Note: the PDK is modified. The flow below ran on ASAP7 with modified .lib files, in which the cells' delays, pin capacitances and power were randomly rescaled. The results are therefore not those of the original ASAP7. The other PDK files (.lef, .gds, wire RC) are unchanged.

File: config.mk
export PLATFORM = asap7
export DESIGN_NAME = sin_sample_fifo_flat
export DESIGN_NICKNAME = d
export VERILOG_FILES = /design/src/rtl/sin_sample_fifo_pkg.sv /design/src/rtl/sin_sample_fifo_if.sv /design/src/rtl/sin_sample_fifo_dpram.sv /design/src/rtl/sin_sample_fifo.sv /design/src/flat_wrapper.sv
export SDC_FILE = /design/constraint.sdc
export NUM_CORES = 1
export LEC_CHECK = 0
export ABC_AREA = 0
export BC_NLDM_LIB_FILES = /design/modified/asap7sc7p5t_AO_RVT_FF_nldm_211120.lib /design/modified/asap7sc7p5t_INVBUF_RVT_FF_nldm_220122.lib /design/modified/asap7sc7p5t_OA_RVT_FF_nldm_211120.lib /design/modified/asap7sc7p5t_SIMPLE_RVT_FF_nldm_211120.lib /design/modified/asap7sc7p5t_SEQ_RVT_FF_nldm_220123.lib
export BUFFER_PORTS_ARGS = -buffer_cell BUFx2_ASAP7_75t_R
export CORE_MARGIN = 1.2
export CORE_UTILIZATION = 50
export CORNER = BC
export DETAILED_ROUTE_END_ITERATION = 8
export PLACE_DENSITY = 0.67
export SETUP_SLACK_MARGIN = 50.0
export SLEW_MARGIN = 20
export SYNTH_ARGS = -nofsm -noshare
export SYNTH_HDL_FRONTEND = slang
export SYNTH_SLANG_ARGS = --single-unit
export TNS_END_PERCENT = 50
File: constraint.sdc
# times in ps, capacitances in fF
create_clock -name clk -period 420 [get_ports clk]
set_input_delay 84 -clock clk [delete_from_list [all_inputs] [get_ports clk]]
set_output_delay 84 -clock clk [all_outputs]
set_load 1 [all_outputs]
File: src/rtl/sin_sample_fifo_pkg.sv
// Shared sample-path constants for the CORDIC mirror stage and the DAC-side sample FIFO.
// Also holds the saturating increment used by the drop counter.
package sin_sample_fifo_pkg;

    localparam int SAMPLE_W   = 16;
    localparam int FIFO_DEPTH = 16;
    localparam int FIFO_AW    = 4;
    localparam int DROP_W     = 8;

    function automatic logic [DROP_W-1:0] sat_inc(input logic [DROP_W-1:0] v);
        if (v == {DROP_W{1'b1}}) begin
            return v;
        end else begin
            return v + 8'd1;
        end
    endfunction

endpackage

File: src/rtl/sin_sample_fifo_if.sv
// Sample-in / DAC-out handshake bundle of the sine sample FIFO.
// The master modport drives samples and consumer controls, the slave modport is the FIFO.
interface sin_sample_fifo_if;
    import sin_sample_fifo_pkg::*;

    logic                  wen_in;
    logic [SAMPLE_W-1:0]   sin_in;
    logic                  out_valid;
    logic [SAMPLE_W-1:0]   out_data;
    logic                  out_ready;
    logic [FIFO_AW:0]      level;
    logic                  full;
    logic                  ovf;
    logic                  ovf_clr;
    logic [DROP_W-1:0]     drop_cnt;

    modport master (
        output wen_in, sin_in, out_ready, ovf_clr,
        input  out_valid, out_data, level, full, ovf, drop_cnt
    );

    modport slave (
        input  wen_in, sin_in, out_ready, ovf_clr,
        output out_valid, out_data, level, full, ovf, drop_cnt
    );

endinterface

File: src/rtl/sin_sample_fifo_dpram.sv
// Sample storage: DEPTH x W, one synchronous write port, one asynchronous read port.
// Storage is deliberately not reset; validity is tracked by the FIFO control.
module fifo_dpram #(
    parameter int W     = 16,
    parameter int DEPTH = 16,
    parameter int AW    = 4
) (
    input  logic          clk,
    input  logic          we,
    input  logic [AW-1:0] waddr,
    input  logic [W-1:0]  wdata,
    input  logic [AW-1:0] raddr,
    output logic [W-1:0]  rdata
);

    logic [W-1:0] mem_r [DEPTH];

    // synchronous write port
    always_ff @(posedge clk) begin
        if (we) begin
            mem_r[waddr] <= wdata;
        end
    end

    assign rdata = mem_r[raddr];

endmodule

File: src/rtl/sin_sample_fifo.sv
// First-word-fall-through sample FIFO between the CORDIC mirror stage and the DAC serializer.
// All outputs are registered; the head register is loaded with the next head sample each edge.
module sin_sample_fifo
    import sin_sample_fifo_pkg::*;
#(
    parameter int W     = SAMPLE_W,
    parameter int DEPTH = FIFO_DEPTH,
    parameter int AW    = FIFO_AW
) (
    input  logic               clk,
    input  logic               reset,
    sin_sample_fifo_if.slave   bus
);

    logic [AW-1:0]     wr_ptr_r;
    logic [AW-1:0]     rd_ptr_r;
    logic [AW:0]       level_r;
    logic              out_valid_r;
    logic              full_r;
    logic [W-1:0]      out_data_r;
    logic              ovf_r;
    logic [DROP_W-1:0] drop_cnt_r;

    logic              push_s;
    logic              pop_s;
    logic              drop_s;
    logic [AW-1:0]     wr_ptr_next_s;
    logic [AW-1:0]     rd_ptr_next_s;
    logic [AW:0]       level_after_pop_s;
    logic [AW:0]       level_next_s;
    logic [W-1:0]      head_next_s;
    logic [W-1:0]      ram_rdata_s;
    logic              ovf_next_s;
    logic [DROP_W-1:0] drop_cnt_next_s;

    fifo_dpram #(
        .W     (W),
        .DEPTH (DEPTH),
        .AW    (AW)
    ) u_ram (
        .clk   (clk),
        .we    (push_s),
        .waddr (wr_ptr_r),
        .wdata (bus.sin_in),
        .raddr (rd_ptr_next_s),
        .rdata (ram_rdata_s)
    );

    // next-state of pointers, level and the head sample that will be visible after this edge
    always_comb begin
        pop_s             = out_valid_r & bus.out_ready;
        push_s            = bus.wen_in & (~full_r | pop_s);
        drop_s            = bus.wen_in & full_r & ~pop_s;
        wr_ptr_next_s     = push_s ? (wr_ptr_r + AW'(1)) : wr_ptr_r;
        rd_ptr_next_s     = pop_s  ? (rd_ptr_r + AW'(1)) : rd_ptr_r;
        level_after_pop_s = pop_s  ? (level_r - (AW+1)'(1)) : level_r;
        level_next_s      = push_s ? (level_after_pop_s + (AW+1)'(1)) : level_after_pop_s;
        // a sample entering an otherwise empty FIFO is not in the RAM yet, so bypass it
        if (level_next_s == (AW+1)'(0)) begin
            head_next_s = {W{1'b0}};
        end else if (push_s && (level_after_pop_s == (AW+1)'(0))) begin
            head_next_s = bus.sin_in;
        end else begin
            head_next_s = ram_rdata_s;
        end
    end

    // overflow flag and saturating drop counter; a drop outranks a clear in the same cycle
    always_comb begin
        ovf_next_s      = ovf_r;
        drop_cnt_next_s = drop_cnt_r;
        if (drop_s) begin
            ovf_next_s = 1'b1;
            if (bus.ovf_clr) begin
                drop_cnt_next_s = 8'd1;
            end else begin
                drop_cnt_next_s = sat_inc(drop_cnt_r);
            end
        end else if (bus.ovf_clr) begin
            ovf_next_s      = 1'b0;
            drop_cnt_next_s = 8'd0;
        end else begin
            ovf_next_s      = ovf_r;
            drop_cnt_next_s = drop_cnt_r;
        end
    end

    // control and output registers
    always_ff @(posedge clk) begin
        if (reset) begin
            wr_ptr_r    <= {AW{1'b0}};
            rd_ptr_r    <= {AW{1'b0}};
            level_r     <= {(AW+1){1'b0}};
            out_valid_r <= 1'b0;
            full_r      <= 1'b0;
            out_data_r  <= {W{1'b0}};
            ovf_r       <= 1'b0;
            drop_cnt_r  <= {DROP_W{1'b0}};
        end else begin
            wr_ptr_r    <= wr_ptr_next_s;
            rd_ptr_r    <= rd_ptr_next_s;
            level_r     <= level_next_s;
            out_valid_r <= (level_next_s != (AW+1)'(0));
            full_r      <= (level_next_s == (AW+1)'(DEPTH));
            out_data_r  <= head_next_s;
            ovf_r       <= ovf_next_s;
            drop_cnt_r  <= drop_cnt_next_s;
        end
    end

    assign bus.out_valid = out_valid_r;
    assign bus.out_data  = out_data_r;
    assign bus.level     = level_r;
    assign bus.full      = full_r;
    assign bus.ovf       = ovf_r;
    assign bus.drop_cnt  = drop_cnt_r;

endmodule

File: src/flat_wrapper.sv
// flat-port wrapper written by rule: the top's interface ports become plain ports
module sin_sample_fifo_flat import sin_sample_fifo_pkg::*;
#(
    parameter int W     = SAMPLE_W,
    parameter int DEPTH = FIFO_DEPTH,
    parameter int AW    = FIFO_AW
)
  (clk, reset, bus_wen_in, bus_sin_in, bus_out_ready, bus_ovf_clr, bus_out_valid, bus_out_data, bus_level, bus_full, bus_ovf, bus_drop_cnt);
  sin_sample_fifo_if bus_i ();
  input  logic clk;
  input  logic reset;
  input wire logic [$bits(bus_i.wen_in)-1:0] bus_wen_in;
  input wire logic [$bits(bus_i.sin_in)-1:0] bus_sin_in;
  input wire logic [$bits(bus_i.out_ready)-1:0] bus_out_ready;
  input wire logic [$bits(bus_i.ovf_clr)-1:0] bus_ovf_clr;
  output wire logic [$bits(bus_i.out_valid)-1:0] bus_out_valid;
  output wire logic [$bits(bus_i.out_data)-1:0] bus_out_data;
  output wire logic [$bits(bus_i.level)-1:0] bus_level;
  output wire logic [$bits(bus_i.full)-1:0] bus_full;
  output wire logic [$bits(bus_i.ovf)-1:0] bus_ovf;
  output wire logic [$bits(bus_i.drop_cnt)-1:0] bus_drop_cnt;
  assign bus_i.wen_in = bus_wen_in;
  assign bus_i.sin_in = bus_sin_in;
  assign bus_i.out_ready = bus_out_ready;
  assign bus_i.ovf_clr = bus_ovf_clr;
  assign bus_out_valid = bus_i.out_valid;
  assign bus_out_data = bus_i.out_data;
  assign bus_level = bus_i.level;
  assign bus_full = bus_i.full;
  assign bus_ovf = bus_i.ovf;
  assign bus_drop_cnt = bus_i.drop_cnt;
  sin_sample_fifo #(.W(W), .DEPTH(DEPTH), .AW(AW)) u_core (.clk(clk), .reset(reset), .bus(bus_i));
endmodule
File: asap7_excerpts/config.mk
# Excerpt of asap7/config.mk
# A value set with ?= is a default, which the design's own settings replace.
export DONT_USE_CELLS          = *x1p*_ASAP7* *xp*_ASAP7*
export DONT_USE_CELLS          += SDF* ICG*
export MIN_ROUTING_LAYER       ?= M2
export MIN_CLK_ROUTING_LAYER   ?= M4
export MAX_ROUTING_LAYER       ?= M7
File: asap7_excerpts/tech.lef
# Excerpt of asap7/lef/asap7_tech_1x_201209.lef
LAYER M2
  TYPE ROUTING ;
  DIRECTION HORIZONTAL ;
  WIDTH 0.018 ;
  PITCH 0.045 0.036 ;
END M2
LAYER M3
  TYPE ROUTING ;
  DIRECTION VERTICAL ;
  PITCH 0.036 ;
  WIDTH 0.018 ;
END M3
LAYER M4
  TYPE ROUTING ;
  DIRECTION HORIZONTAL ;
  PITCH 0.048 ;
  WIDTH 0.024 ;
END M4
LAYER M5
  TYPE ROUTING ;
  DIRECTION VERTICAL ;
  PITCH 0.048 ;
  WIDTH 0.024 ;
END M5
LAYER M6
  TYPE ROUTING ;
  DIRECTION HORIZONTAL ;
  PITCH 0.064 ;
  WIDTH 0.032 ;
END M6
LAYER M7
  TYPE ROUTING ;
  DIRECTION VERTICAL ;
  PITCH 0.064 ;
  WIDTH 0.032 ;
  TYPE ROUTING ;
  DIRECTION VERTICAL ;
END M7
# Excerpt of asap7/lef/asap7sc7p5t_28_R_1x_220121a.lef
SITE asap7sc7p5t
  CLASS CORE ;
  SIZE 0.054 BY 0.270 ;
END asap7sc7p5t
File: asap7_excerpts/setRC.tcl
# Excerpt of asap7/setRC.tcl
# kohm/um and fF/um, for estimates until the routed wires are extracted.
set_layer_rc -layer M2 -resistance 4.62311E-02 -capacitance 1.84542E-01
set_layer_rc -layer M3 -resistance 3.63251E-02 -capacitance 1.53955E-01
set_layer_rc -layer M4 -resistance 2.03083E-02 -capacitance 1.89434E-01
set_layer_rc -layer M5 -resistance 1.93005E-02 -capacitance 1.71593E-01
set_layer_rc -layer M6 -resistance 1.18619E-02 -capacitance 1.76146E-01
set_layer_rc -layer M7 -resistance 1.25311E-02 -capacitance 1.47030E-01
set_wire_rc -signal -resistance 3.23151E-02 -capacitance 1.73323E-01
set_wire_rc -clock -resistance 5.13971E-02 -capacitance 1.44549E-01
File: asap7_excerpts/modified/cells.lib
/* Modified .lib (not the original ASAP7 values) */
/* An excerpt, not the whole library; the values are the modified ones that the flow read. Cells:
   for some kinds of gate, the type with the most total area after synthesis of the first run. Some
   cells of the worst setup path after layout of the first run are included. Some of that path's
   arcs have their delay table, with only the index points near the path's slews and loads. Further
   tables are examples, with their first few index points only. Units and nominal conditions, the
   same in each file, are given once. Everything else is left out. */
/* /design/modified/asap7sc7p5t_AO_RVT_FF_nldm_211120.lib (modified) */
library (asap7sc7p5t_AO_RVT_FF_nldm_211120) {
  delay_model : table_lookup;
  capacitive_load_unit (1,ff);
  leakage_power_unit : "1pW";
  time_unit : "1ps";
  voltage_unit : "1V";
  nom_voltage : 0.77;
  lu_table_template (delay_template_7x7_x1) {
    variable_1 : input_net_transition;
    variable_2 : total_output_net_capacitance;
  }
  cell (AO21x1_ASAP7_75t_R) {
    area : 0.08748;
    leakage_power () {
      value : 58.2307;
    }
    pin (Y) {
      direction : output;
      function : "(A1 * A2) + (B)";
      max_capacitance : 46.08;
      timing () {
        related_pin : "A1";
        timing_sense : positive_unate;
        timing_type : combinational;
        cell_rise (delay_template_7x7_x1) {
          index_1 ("5, 10, 20");
          index_2 ("0.72, 1.44, 2.88");
          values ( \
            "15.751, 18.6568, 23.8614", \
            "16.8726, 19.783, 24.9807", \
            "18.7295, 21.6932, 26.9462" \
          );
        }
      }
    }
    pin (A1) {
      direction : input;
      capacitance : 0.564207;
      rise_capacitance : 0.564207;
      fall_capacitance : 0.556553;
    }
    pin (A2) {
      direction : input;
      capacitance : 0.577097;
      rise_capacitance : 0.577097;
      fall_capacitance : 0.576941;
    }
    pin (B) {
      direction : input;
      capacitance : 0.577361;
      rise_capacitance : 0.570404;
      fall_capacitance : 0.577361;
    }
  }
}
/* /design/modified/asap7sc7p5t_INVBUF_RVT_FF_nldm_220122.lib (modified) */
library (asap7sc7p5t_INVBUF_RVT_FF_nldm_211120) {
  lu_table_template (delay_template_7x7_x1) {
    variable_1 : input_net_transition;
    variable_2 : total_output_net_capacitance;
  }
  cell (BUFx10_ASAP7_75t_R) {
    area : 0.20412;
    pin (Y) {
      direction : output;
      function : "A";
      max_capacitance : 368.64;
      timing () {
        related_pin : "A";
        timing_sense : positive_unate;
        timing_type : combinational;
        cell_fall (delay_template_7x7_x1) {
          index_1 ("20, 40");
          index_2 ("46.08, 92.16");
          values ( \
            "46.58, 63.0293", \
            "54.9756, 71.4249" \
          );
        }
      }
    }
    pin (A) {
      direction : input;
      capacitance : 1.44223;
      rise_capacitance : 1.44051;
      fall_capacitance : 1.44223;
    }
  }
  cell (BUFx2_ASAP7_75t_R) {
    area : 0.0729;
    leakage_power () {
      value : 80.8901;
    }
    pin (Y) {
      direction : output;
      function : "A";
      max_capacitance : 92.16;
    }
    pin (A) {
      direction : input;
      capacitance : 0.623205;
      rise_capacitance : 0.623205;
      fall_capacitance : 0.622842;
    }
  }
  cell (INVx1_ASAP7_75t_R) {
    area : 0.04374;
    leakage_power () {
      value : 46.315;
    }
    pin (Y) {
      direction : output;
      function : "!A";
      max_capacitance : 46.08;
      timing () {
        related_pin : "A";
        timing_sense : negative_unate;
        timing_type : combinational;
        cell_rise (delay_template_7x7_x1) {
          index_1 ("5, 10");
          index_2 ("0.72, 1.44, 2.88");
          values ( \
            "5.45694, 7.53187, 11.5949", \
            "7.00985, 9.29875, 13.3435" \
          );
        }
      }
    }
    pin (A) {
      direction : input;
      capacitance : 0.704227;
      rise_capacitance : 0.704188;
      fall_capacitance : 0.704227;
    }
  }
}
/* /design/modified/asap7sc7p5t_OA_RVT_FF_nldm_211120.lib (modified) */
library (asap7sc7p5t_OA_RVT_FF_nldm_211120) {
  lu_table_template (delay_template_7x7_x1) {
    variable_1 : input_net_transition;
    variable_2 : total_output_net_capacitance;
  }
  power_lut_template (power_template_7x7_x1) {
    variable_1 : input_transition_time;
    variable_2 : total_output_net_capacitance;
  }
  cell (OA211x2_ASAP7_75t_R) {
    area : 0.11664;
    leakage_power () {
      value : 78.0077;
    }
    pin (Y) {
      direction : output;
      function : "(A1 * B * C) + (A2 * B * C)";
      max_capacitance : 92.16;
      timing () {
        related_pin : "A1";
        timing_sense : positive_unate;
        timing_type : combinational;
        cell_rise (delay_template_7x7_x1) {
          index_1 ("10, 20, 40");
          index_2 ("1.44, 2.88");
          values ( \
            "20.7787, 23.5675", \
            "23.5121, 26.3686", \
            "28.0014, 30.8976" \
          );
        }
      }
      internal_power () {
        related_pin : "C";
        when : "(!A1 * A2 * B)";
        rise_power (power_template_7x7_x1) {
          index_1 ("5, 10, 20");
          index_2 ("1.44, 2.88");
          values ( \
            "0.203172, 0.208483", \
            "0.201288, 0.206419", \
            "0.198949, 0.203284" \
          );
        }
      }
    }
    pin (A1) {
      direction : input;
      capacitance : 0.508696;
      rise_capacitance : 0.504441;
      fall_capacitance : 0.508696;
    }
    pin (A2) {
      direction : input;
      capacitance : 0.536194;
      rise_capacitance : 0.535863;
      fall_capacitance : 0.536194;
    }
    pin (B) {
      direction : input;
      capacitance : 0.410796;
      rise_capacitance : 0.410796;
      fall_capacitance : 0.404474;
    }
    pin (C) {
      direction : input;
      capacitance : 0.420425;
      rise_capacitance : 0.420425;
      fall_capacitance : 0.412793;
    }
  }
}
/* /design/modified/asap7sc7p5t_SIMPLE_RVT_FF_nldm_211120.lib (modified) */
library (asap7sc7p5t_SIMPLE_RVT_FF_nldm_250407) {
  lu_table_template (delay_template_7x7) {
    variable_1 : input_net_transition;
    variable_2 : total_output_net_capacitance;
  }
  power_lut_template (power_template_7x7) {
    variable_1 : input_transition_time;
    variable_2 : total_output_net_capacitance;
  }
  cell (AND3x1_ASAP7_75t_R) {
    area : 0.08748;
    cell_leakage_power : 57.3892;
    leakage_power () {
      value : 57.3892;
    }
    pin (Y) {
      direction : output;
      function : "(A * B * C)";
      max_capacitance : 46.08;
      timing () {
        related_pin : "A";
        timing_sense : positive_unate;
        timing_type : combinational;
        cell_rise (delay_template_7x7) {
          index_1 ("5, 10");
          index_2 ("0.72, 1.44");
          values ( \
            "19.8827, 23.1141", \
            "21.4677, 24.6812" \
          );
        }
      }
    }
    pin (A) {
      direction : input;
      capacitance : 0.77092;
      rise_capacitance : 0.769858;
      fall_capacitance : 0.77092;
    }
    pin (B) {
      direction : input;
      capacitance : 0.722687;
      rise_capacitance : 0.722687;
      fall_capacitance : 0.709506;
    }
    pin (C) {
      direction : input;
      capacitance : 0.761592;
      rise_capacitance : 0.761592;
      fall_capacitance : 0.747504;
    }
  }
  cell (NAND2x1_ASAP7_75t_R) {
    area : 0.08748;
    cell_leakage_power : 58.4182;
    leakage_power () {
      value : 58.4182;
    }
    pin (Y) {
      direction : output;
      function : "(!A) + (!B)";
      max_capacitance : 46.08;
      timing () {
        related_pin : "A";
        timing_sense : negative_unate;
        timing_type : combinational;
        cell_rise (delay_template_7x7) {
          index_1 ("80, 160, 320");
          index_2 ("0.72, 1.44, 2.88");
          values ( \
            "37.7873, 44.5342, 56.2074", \
            "53.3154, 62.2698, 77.6378", \
            "78.7071, 90.195, 109.666" \
          );
        }
      }
      internal_power () {
        related_pin : "B";
        rise_power (power_template_7x7) {
          index_1 ("5, 10");
          index_2 ("0.72, 1.44");
          values ( \
            "0.220143, 0.240688", \
            "0.200784, 0.218608" \
          );
        }
      }
    }
    pin (A) {
      direction : input;
      capacitance : 1.17609;
      rise_capacitance : 1.17609;
      fall_capacitance : 1.13939;
    }
    pin (B) {
      direction : input;
      capacitance : 1.1778;
      rise_capacitance : 1.17604;
      fall_capacitance : 1.1778;
    }
  }
  cell (NOR2x1_ASAP7_75t_R) {
    area : 0.08748;
    cell_leakage_power : 52.7538;
    leakage_power () {
      value : 52.7538;
    }
    pin (Y) {
      direction : output;
      function : "(!A * !B)";
      max_capacitance : 46.08;
      timing () {
        related_pin : "A";
        timing_sense : negative_unate;
        timing_type : combinational;
        cell_rise (delay_template_7x7) {
          index_1 ("5, 10");
          index_2 ("0.72, 1.44, 2.88");
          values ( \
            "8.78647, 11.2328, 16.0174", \
            "10.3647, 12.8891, 17.6977" \
          );
        }
      }
    }
    pin (A) {
      direction : input;
      capacitance : 1.32912;
      rise_capacitance : 1.28436;
      fall_capacitance : 1.32912;
    }
    pin (B) {
      direction : input;
      capacitance : 1.34711;
      rise_capacitance : 1.34711;
      fall_capacitance : 1.34472;
    }
  }
  cell (OR3x1_ASAP7_75t_R) {
    area : 0.08748;
    cell_leakage_power : 105.57;
    leakage_power () {
      value : 105.57;
    }
    pin (Y) {
      direction : output;
      function : "(A) + (B) + (C)";
      max_capacitance : 46.08;
      timing () {
        related_pin : "C";
        timing_sense : positive_unate;
        timing_type : combinational;
        cell_rise (delay_template_7x7) {
          index_1 ("5, 10, 20");
          index_2 ("0.72, 1.44, 2.88");
          values ( \
            "13.405, 16.0112, 20.8533", \
            "15.2659, 17.858, 22.7043", \
            "18.1293, 20.7578, 25.631" \
          );
        }
      }
    }
    pin (A) {
      direction : input;
      capacitance : 0.784434;
      rise_capacitance : 0.784434;
      fall_capacitance : 0.78296;
    }
    pin (B) {
      direction : input;
      capacitance : 0.735824;
      rise_capacitance : 0.721752;
      fall_capacitance : 0.735824;
    }
    pin (C) {
      direction : input;
      capacitance : 0.775522;
      rise_capacitance : 0.759796;
      fall_capacitance : 0.775522;
    }
  }
  cell (XNOR2x2_ASAP7_75t_R) {
    area : 0.16038;
    cell_leakage_power : 213.024;
    leakage_power () {
      value : 213.024;
    }
    pin (Y) {
      direction : output;
      function : "(A * B) + (!A * !B)";
      max_capacitance : 92.16;
      timing () {
        related_pin : "A";
        timing_sense : non_unate;
        timing_type : combinational;
        cell_rise (delay_template_7x7) {
          index_1 ("5, 10, 20");
          index_2 ("1.44, 2.88, 5.76");
          values ( \
            "29.0294, 32.2038, 37.9029", \
            "30.647, 33.8289, 39.5223", \
            "33.4781, 36.6559, 42.364" \
          );
        }
      }
    }
    pin (A) {
      direction : input;
      capacitance : 1.2554;
      rise_capacitance : 1.24796;
      fall_capacitance : 1.2554;
    }
    pin (B) {
      direction : input;
      capacitance : 1.17663;
      rise_capacitance : 1.17663;
      fall_capacitance : 1.06513;
    }
  }
}
/* /design/modified/asap7sc7p5t_SEQ_RVT_FF_nldm_220123.lib (modified) */
library (asap7sc7p5t_SEQ_RVT_FF_nldm_220123) {
  lu_table_template (delay_template_7x7) {
    variable_1 : input_net_transition;
    variable_2 : total_output_net_capacitance;
  }
  power_lut_template (passive_power_template_7x1) {
    variable_1 : input_transition_time;
  }
  cell (DFFHQNx1_ASAP7_75t_R) {
    area : 0.2916;
    leakage_power () {
      value : 182.345;
    }
    pin (QN) {
      direction : output;
      function : "IQN";
      max_capacitance : 46.08;
    }
    pin (CLK) {
      direction : input;
      capacitance : 0.52201;
      rise_capacitance : 0.517449;
      fall_capacitance : 0.52201;
      internal_power () {
        when : "(!D * !QN)";
        fall_power (passive_power_template_7x1) {
          index_1 ("5, 10");
          values ( \
            "0.927021, 0.919538" \
          );
        }
      }
    }
    pin (D) {
      direction : input;
      capacitance : 0.62135;
      rise_capacitance : 0.62135;
      fall_capacitance : 0.619256;
    }
    ff (IQN,IQNN) {
      clocked_on : "CLK";
      next_state : "!D";
    }
  }
  cell (DFFHQNx3_ASAP7_75t_R) {
    area : 0.32076;
    pin (QN) {
      direction : output;
      function : "IQN";
      max_capacitance : 92.16;
      timing () {
        related_pin : "CLK";
        timing_sense : non_unate;
        timing_type : rising_edge;
        cell_fall (delay_template_7x7) {
          index_1 ("10, 20, 40");
          index_2 ("2.88, 5.76, 11.52");
          values ( \
            "98.4385, 108.792, 124.992", \
            "103.769, 114.125, 130.328", \
            "111.418, 121.763, 137.968" \
          );
        }
      }
    }
    pin (CLK) {
      direction : input;
      capacitance : 0.522174;
      rise_capacitance : 0.518012;
      fall_capacitance : 0.522174;
    }
    pin (D) {
      direction : input;
      capacitance : 0.621641;
      rise_capacitance : 0.621641;
      fall_capacitance : 0.619516;
    }
    ff (IQN,IQNN) {
      clocked_on : "CLK";
      next_state : "!D";
    }
  }
}
Results with the modified .lib:
### Yosys cells after proc, flatten, opt, wreduce, memory -nomap -nowiden

Memory sizes are Yosys's and may differ from the RTL's.
Cells that the tools add are included.
Widths: inputs -> output; s select.

| operators by class | value |
|---|---|
| $add $sub $neg | 5 |
| equality and inequality tests | 3 |
| muxes and demuxes | 12 |
| bitwise operators | 7 |
| reduce and logical (&&, ||, !) cells | 7 |

Operator list:

| cell | count |
|---|---|
| $mux 8 | 4 |
| $mux 16 | 1 |
| $logic_not 5->1 | 2 |
| $mux 5 | 2 |
| $add 4x1->4 const B | 2 |
| $add 8x1->8 const B | 1 |
| $eq 8x8->1 const B | 1 |
| $add 5x1->5 const B | 1 |
| $eq 5x5->1 const B | 1 |
| $reduce_bool 5->1 | 1 |
| $sub 5x1->5 const B | 1 |
| $and 1x1->1 | 4 |
| $mux 1 | 4 |
| $mux 4 | 1 |
| $ne 2x2->1 const B | 1 |
| $not 1->1 | 2 |
| $reduce_and 2->1 | 1 |
| $reduce_bool 2->1 | 1 |
| $reduce_or 2->1 | 1 |
| $logic_and 1x1->1 | 1 |
| $or 1x1->1 | 1 |

| word-level totals | value |
|---|---|
| bits in registers | 40 |
| memory bits (writable) | 256 |
| input bits | 21 |
| word-level logic and storage cells | 43 |
| memories | 1 |

Memory list:

| memory | words | width | rd ports | clocked after Yosys merged registers in | wr ports | line | RTL |
|---|---|---|---|---|---|---|---|
| u_core.u_ram.mem_r | 16 | 16 | 1 | 0 | 1 | sin_sample_fifo_dpram.sv:16 | `logic [W-1:0] mem_r [DEPTH];` |

### Depth between registers and ports, before layout

Gate-level depths: netlist of the first run.

| depth | value |
|---|---|
| depth in word-level cells | 6 |
| depth in mapped cells | 9 |
| gate-level depth less buffers | 6 |

### Modules after synthesis

A second synthesis of the first run with hierarchy kept.

| unflattened totals | value |
|---|---|
| cells, all modules | 1,600 |
| area total of the unflattened synthesis | 207.473 µm² |

By module, submodules not included:

| module | instances | cells an instance | area each (µm²) |
|---|---|---|---|
| fifo_dpram | 1 | 1,349 | 175.295 |
| sin_sample_fifo | 1 | 251 | 32.178 |

### Least setup slack after synthesis of the first run

OpenSTA, ideal clock, no wires.

| timing | value |
|---|---|
| kind | input to register |
| start | in bus_out_ready |
| end | mem u_core.u_ram.mem_r[15][12] |
| setup time | 29.3 ps |
| data arrival time | 324.9 ps |
| data required time | 390.7 ps |
| path slack | 65.9 ps |
| stages | 8 |
| path buffers | 3 |
| cells stage by stage | BUFx3 > AO21x1 > NAND2x1 > OR5x1 > BUFx2 > BUFx2 > NAND2x1 > OA21x2 |

| between the ends | value |
|---|---|
| word-level cells in the longest chain between the ends | 5 |

Ends and longest elaborated chain:

| item | line | RTL |
|---|---|---|
| from (decl) | flat_wrapper.sv:14 | `input wire logic [$bits(bus_i.out_ready)-1:0] bus_out_ready;` |
| $and 1x1->1 | sin_sample_fifo.sv:51 | `pop_s = out_valid_r & bus.out_ready;` |
| $or 1x1->1 | sin_sample_fifo.sv:52 | `push_s = bus.wen_in & (~full_r \| pop_s);` |
| $and 1x1->1 | sin_sample_fifo.sv:52 |  |
| $mux 1 | sin_sample_fifo_dpram.sv:20 | `if (we) begin` |
| $mux 1 (implied by the code) | sin_sample_fifo_dpram.sv:21 | `mem_r[waddr] <= wdata;` |
| to (decl) | sin_sample_fifo_dpram.sv:16 |  |

Every way passes these cells.

### Worst setup path after layout of the first run

| timing | value |
|---|---|
| start | reg u_core.rd_ptr_r[1] |
| end | reg u_core.out_data_r[13], in the netlist u_core.bus.out_data[13] |

| between the ends | value |
|---|---|
| word-level cells in the longest chain between the ends | 4 |

Ends and longest elaborated chain:

| item | line | RTL |
|---|---|---|
| from (decl) | sin_sample_fifo.sv:16 | `logic [AW-1:0] rd_ptr_r;` |
| from (signal assigned) | sin_sample_fifo.sv:92 | `rd_ptr_r <= {AW{1'b0}};` |
| from (signal assigned) | sin_sample_fifo.sv:101 | `rd_ptr_r <= rd_ptr_next_s;` |
| $add 4x1->4 | sin_sample_fifo.sv:55 | `rd_ptr_next_s = pop_s ? (rd_ptr_r + AW'(1)) : rd_ptr_r;` |
| $mux 4 (*) | sin_sample_fifo.sv:55 |  |
| $mem_v2 16x16 (*) | - |  |
| $mux 16 (*) | sin_sample_fifo.sv:61 | `end else if (push_s && (level_after_pop_s == (AW+1)'(0))) begin` |
| to (signal assigned) | sin_sample_fifo.sv:96 | `out_data_r <= {W{1'b0}};` |
| to (signal assigned) | sin_sample_fifo.sv:105 | `out_data_r <= head_next_s;` |
| to (decl) | sin_sample_fifo.sv:20 | `logic [W-1:0] out_data_r;` |

Mark *: on every way between the ends. The rest lies on a longest branch, timed or not.
A chain may end at the register's enable or synchronous reset.

### Use of the excerpt's cells after synthesis of the first run

Cells by type:

| cell type | count | total area (µm²) |
|---|---|---|
| DFFHQNx1 | 296 | 86.314 |
| NAND2x1 | 221 | 19.333 |
| OA211x2 | 158 | 18.429 |
| AO21x1 | 180 | 15.746 |
| NOR2x1 | 147 | 12.860 |
| BUFx2 | 152 | 11.081 |
| OR3x1 | 97 | 8.486 |
| INVx1 | 171 | 7.480 |
| AND3x1 | 48 | 4.199 |
| XNOR2x2 | 10 | 1.604 |
| other types (26) | 383 | 45.198 |
| all cells | 1,863 | 230.728 |

### Worst setup path after layout of the first run, arc by arc

Extracted parasitics: loads include the wires, and delays are computed at the effective capacitance, not at the whole load.

| launch | value |
|---|---|
| kind | register to register |
| launch clock arrival | 97.4 ps |

Arcs:

| cell type | arc | edges | input wire delay (ps) | input transition (ps) | load (fF) | cell delay (ps) | arrival at the output (ps) |
|---|---|---|---|---|---|---|---|
| DFFHQNx3 | CLK -> QN | rise -> fall | 0.0 | 19.2 | 6.29 | 115.0 | 212.3 |
| BUFx12f | A -> Y | fall -> fall | 0.6 | 55.8 | 13.01 | 35.5 | 248.4 |
| BUFx10 | A -> Y | fall -> fall | 4.7 | 22.5 | 55.15 | 38.6 | 291.7 |
| NAND2x1 | A -> Y | fall -> rise | 32.7 | 111.7 | 0.59 | 42.6 | 367.0 |
| OA211x2 | B -> Y | rise -> rise | 0.1 | 42.5 | 0.80 | 25.5 | 392.6 |
| OR3x1 | C -> Y | rise -> rise | 0.0 | 10.8 | 0.47 | 14.6 | 407.2 |
| OA211x2 | B -> Y | rise -> rise | 0.0 | 7.6 | 1.03 | 19.7 | 426.9 |
| OR3x1 | B -> Y | rise -> rise | 0.1 | 12.2 | 1.14 | 16.7 | 443.7 |
| OA211x2 | A1 -> Y | rise -> rise | 0.2 | 11.6 | 0.70 | 19.8 | 463.7 |

| end of the path | value |
|---|---|
| data arrival time | 463.7 ps |
| data required time | 500.9 ps |
| path slack | 37.2 ps |

Results with the modified .lib:
==> impl_metrics.toml, run 1 <==
[timing]
slew_headroom = 0.5206
fin_crit_ps = 382.8
rsz0062_at_grt = "true"
clock_skew_ps = 8.699
max_freq_mhz = 2612
tns_ps = 0
fin_hold_ws_ps = 6.919
finalMaxSlewViolations = 0
finalHoldViolations = 0
tightest_slew_ps = 153.4
fin_crit_sh = 0.9115
finalSetupViolations = 0

[power_and_ir_drop]
p_seq_frac = 0.521
power_density_nw_per_um2 = 14490
intPower_mw = 2.563
pwr-share-clk = 0.213
sw_frac_of_total = 0.2762
p_total_mw = 3.541
p_comb_frac = 0.265
p_switching_mw = 0.9781
vdd_drop_max_mv = 8.553
p_leak_nw = 169.3

[yosys]
ys_warn_count = 1
synth_flop_cell = "DFFHQNx1"
yosysUniqueCellTypes = 36
synth_top_cell_by_area = "DFFHQNx1"
ys_seq_elements = 296
synth_area_leaders = "DFFHQNx1, NAND2x1, OA211x2"
synthArstFlopShare = 0
syn-mean-instance-area_um2 = 0.1238
syn-cell-area_um2 = 230.7
synth.most_common_cell = "DFFHQNx1"
synth_common_cells = "DFFHQNx1, NAND2x1, AO21x1"
synth_seq_area_share = 0.3741
synth_top_area_frac = 0.3741
synthesis.nets = 1884
netlist_instances = 1863

[worst_hold_path]
hold_start = "bus_ovf_clr"
hp-class = "input pin to flip-flop"

[clock_tree]
clk_latency_ps = 101
clock_sinks = 296
cts_made_buffers = 17
htreeDepth = 1
cts_tree = "built"
cts_buffer_depth = 3
clk_pin_slew_worst_paths_ps = 19
cts_root_buf = "BUFx8"

[worst_setup_path]
cp_max_fo = 56
crit_start = "u_core.rd_ptr_r[1]"
critPathCaptureType = "flip-flop"
critPathMaxStageDelay_ps = 115
critPathBufInv = 2
cp_common_cell = "OA211x2"
worstPathArrival_ps = 464
cp-start-kind = "flip-flop"
slowest_stage = "DFFHQNx3"
worstSetupPathType = "flip-flop to flip-flop"
rr_startpoint = "u_core.rd_ptr_r[1]"
path_cells = "BUFx12f, BUFx10, NAND2x1, OA211x2, OR3x1, OA211x2, OR3x1, OA211x2"
cp_top_family = "flip-flops"
cp.required_ps = 501

[routing]
avgViaCountPerCell = 8.583
drc = 0
drt_iter0_markers = 519
wl_mm = 5.795
first_pass_iters = 6
vias = 17250
wire_per_inst_um = 2.883
drtAntennaViolNets = 0

[final_layout]
n_antenna_cell = 0
postLayoutCellArea_um2 = 244.3
nNetsFinal = 1863
fin_util = 0.5342
syn_to_final_growth_pct = 5.877
drive_gt1_frac = 0.2894
fillers = 2321

[placed_design]
place_congestion = 0.5662
portBuffers = 52
place_area_um2 = 233.3
dp_hpwl_mm = 3.502

[status]
status = "complete, no violations"

[die]
die_h_um = 23.88
fp.dieW_um = 23.88
start_util = 0.5046
ios = 53
rows = 79
die_area_um2 = 570.3
core_area_um2 = 457.3

[global_routing]
grtUsagem2 = 0.2861
busiest_layer = "M2"
grt-ovfl-total = 0
grt_max_degree = 77
grt_pass1_vias = 14750
grt_pass1_wl_mm = 8.422
use_m4 = 0.02620
grt_use_total = 0.1162
m3_usage = 0.2361

[job]
maxCapViolCount = 0
[cells by family after synthesis]
group	synth area share
xor+xnor	0.006951
buf+inv	0.08967
simple gates	0.2364
flops	0.3741
compound gates	0.2929
[through the flow]
stage	setup WS, ps	instances
2_1_floorplan	65.88	1863
3_3_place_gp	22.75	1961
3_5_place_dp	18.81	1961
4_1_cts	49.76	1997
5_1_grt	38.19	2010
6_report	37.18	2010
[flip-flops by register name, indices dropped and copies added, names as in the netlist]
signal                cells
u_core.bus.drop_cnt       8
u_core.bus.full           1
u_core.bus.level          5
u_core.bus.out_data      16
u_core.bus.out_valid      1
u_core.bus.ovf            1
u_core.rd_ptr_r           4
u_core.u_ram.mem_r      256
u_core.wr_ptr_r           4
[cell type report]
type | count | area [um^2] | area share
Inverter | 171 | 7.494 | 0.03068
Clock inverter | 4 | 0.4520 | 0.001850
Tap cell | 158 | 4.607 | 0.01886
Clock buffer | 25 | 6.386 | 0.02614
Timing Repair Buffer | 134 | 13.66 | 0.05592
Multi-Input combinational cell | 1222 | 125.3 | 0.5130
Sequential cell | 296 | 86.37 | 0.3536
[cells in the final DEF (no fill, tap or decap), drive strengths merged, types with 46 or more instances in the layout]
cell	instances
OR3	98
OAI22	61
DFFHQN	296
AO21	180
OA21	115
NAND2	221
AND3	49
BUF	159
INV	175
AO221	46
NOR2	147
OA211	158
[worst min-delay path, delay by kind of cell]
kind	cells	cell delay (ps)
AO/OA/AOI/OAI	1	17
AND/OR/NAND/NOR	1	10
buffers and inverters	1	20
[path summary, 6_finish.rpt]
path / endpoint / depth (start not counted) / slack (ps)
worst min-delay path: u_core.bus.ovf / 3 / 7
worst min register to register: u_core.u_ram.mem_r[3][4] / 2 / 72
worst max-delay path: u_core.bus.out_data[13] / 8 / 37
worst max register to register: u_core.bus.out_data[13] / 8 / 37
[per-layer routing]
layer,share of wire,vias up,wire length [um]
M6,0,0,0
M3,0.48,1245,2804
M2,0.37,9480,2139
M5,0.022,0,125
M1,-,6442,-
M7,0,-,0
M4,0.13,84,726
[power groups by stage]
| stage | logic (mW) | registers, mW | clock network, mW |
|---|---|---|---|
| floorplan | 0.800 | 1.88 | 0 |
| global placement | 0.900 | 1.90 | 0 |
| detailed placement | 0.906 | 1.90 | 0 |
| CTS | 0.918 | 1.84 | 0.759 |
| global route | 0.976 | 1.86 | 0.785 |
| finish | 0.940 | 1.85 | 0.756 |
[what timing repair did]
action / 4_1_cts / 5_1_grt
hold endpoints to repair: 2 / 0
gates cloned: 4 / 6
endpoints found under the setup margin: 15 / 29
setup buffers: 2 / 7
hold buffers: 1 / 0
pin swaps: 1 / 24
gates resized for setup: 14 / 30
(Power assumes the default switching activity.)
==> run 2, diff against run 1 <==
CORE_UTILIZATION = 63   (was 50)
PLACE_DENSITY = 0.81   (was 0.67)
Results with the modified .lib:
==> impl_metrics.toml, run 2 (synthesized netlist as in run 1, its figures left out) <==
[status]
status = "complete, no violations"

[global_routing]
grt_max_degree = 60
grt-ovfl-total = 0
grt_pass1_vias = 15070
grt_use_total = 0.1320
grt_pass1_wl_mm = 7.927

[clock_tree]
clk_pin_slew_worst_paths_ps = 17
cts_tree = "built"
htreeDepth = 2
cts_root_buf = "BUFx4"
clk_latency_ps = 110
clock_sinks = 296
cts_buffer_depth = 3
cts_made_buffers = 34

[worst_setup_path]
worstPathArrival_ps = 474
slowest_stage = "DFFHQNx3"
cp_max_fo = 54
regToRegSetupSlack_ps = 39
path_cells = "OR2x4, BUFx10, OAI22x1, AO221x1, OA211x2, OR3x1, OA211x2"
cp.required_ps = 513
critPathMaxStageDelay_ps = 108
cp_common_cell = "OA211x2"
cp-start-kind = "flip-flop"
worstSetupPathType = "flip-flop to flip-flop"
critPathCaptureType = "flip-flop"

[timing]
max_freq_mhz = 2626
rsz0062_at_grt = "true"
tns_ps = 0
fin_crit_ps = 380.8
clock_skew_ps = 7.499
slew_headroom = 0.5159
finalMaxSlewViolations = 0
finalHoldViolations = 0
finalSetupViolations = 0
tightest_slew_ps = 154.9
fin_crit_sh = 0.9067

[final_layout]
syn_to_final_growth_pct = 5.965
fillers = 1803
n_antenna_cell = 0
nNetsFinal = 1874
drive_gt1_frac = 0.2909
postLayoutCellArea_um2 = 244.5
mostFrequentLayoutCells = "DFFHQNx1, NAND2x1, AO21x1"
max_flop_register = "u_core.u_ram.mem_r"
final_common_cell = "DFFHQNx1"
largest_reg_flops = 256

[routing]
m3_length_mm = 2.563
avgViaCountPerCell = 8.555
vias = 17260
drt_iter0_markers = 513
drc = 0
drtAntennaViolNets = 0
wl_mm = 5.189
dr_wl_m4_um = 715
routedLengthm2_mm = 1.807
first_pass_iters = 6
wire_per_inst_um = 2.573

[placed_design]
dp_hpwl_mm = 3.329
portBuffers = 52
place_area_um2 = 233.4
place_congestion = 0.6058

[die]
ios = 53
fp.dieW_um = 21.54
die_area_um2 = 463.8
rows = 70
start_util = 0.6404
core_area_um2 = 360.3
die_h_um = 21.54

[power_and_ir_drop]
power_density_nw_per_um2 = 14770
vdd_drop_max_mv = 4.068
p_total_mw = 3.612
p_leak_nw = 167.8

[job]
maxCapViolCount = 0

[worst_hold_path]
hp-class = "input pin to flip-flop"
run 2: report_power, final:
part	total [mW]	internal (mW)	switching, mW	leakage, nW
Sequential	1.84	1.69	0.158	50.9
Clock	0.852	0.463	0.388	7.51
Combinational	0.916	0.515	0.400	109
run 2: final timing paths:
path | start | endpoint | depth (start not counted)
max | u_core.rd_ptr_r[1] | u_core.bus.out_data[12] | 7
max reg2reg | u_core.rd_ptr_r[1] | u_core.bus.out_data[12] | 7
min reg2reg | u_core.u_ram.mem_r[3][4] | u_core.u_ram.mem_r[3][4] | 2
min | reset | u_core.rd_ptr_r[3] | 3
run 2: critical path, delay by kind of cell, from the launching register on:
kind | cells | cell delay, ps
buffers and inverters | 1 | 47
DFF | 1 | 108
and+or+nand+nor | 2 | 72
AOI/OAI and AO/OA | 4 | 93
run 2: cell type report:
| class | count | area (um^2) | area share |
|---|---|---|---|
| Clock inverter | 1 | 0.07290 | 0.0002982 |
| Tap cell | 140 | 4.082 | 0.01670 |
| Multi-Input combinational cell | 1221 | 124.2 | 0.5081 |
| Sequential cell | 296 | 86.40 | 0.3534 |
| Inverter | 171 | 7.509 | 0.03071 |
| Clock buffer | 59 | 9.331 | 0.03817 |
| Timing Repair Buffer | 129 | 12.86 | 0.05260 |
run 2: metal layers:
layer / global-route usage / part of all wire / vias up
M7: 0 / 0 / -
M6: 0 / 0 / 0
M3: 0.2776 / 0.49 / 1363
M2: 0.3129 / 0.35 / 9278
M5: 0.02027 / 0.020 / 2
M1: - / - / 6475
M4: 0.02815 / 0.14 / 137
run 2: timing repair:
action,in CTS,in global routing
setup endpoints to repair,15,18
resized for setup,3,22
endpoints found under the hold margin,3,4
gates cloned,0,2
hold buffers,3,1
pin swaps,0,1
setup buffers,0,1
run 2: through the flow:
stage / utilization / hold WS, ps / worst slack, ps / instances
global placement: 0.6479 / 72.93 / 28.62 / 1950
global route: 0.6786 / 0.4106 / 47.61 / 2017
detailed placement: 0.6479 / 72.70 / 29.22 / 1950
finish: 0.6786 / 7.689 / 39.18 / 2017
floorplan: - / 69.72 / 65.88 / 1863
CTS: 0.6751 / 0.5937 / 47.89 / 2013
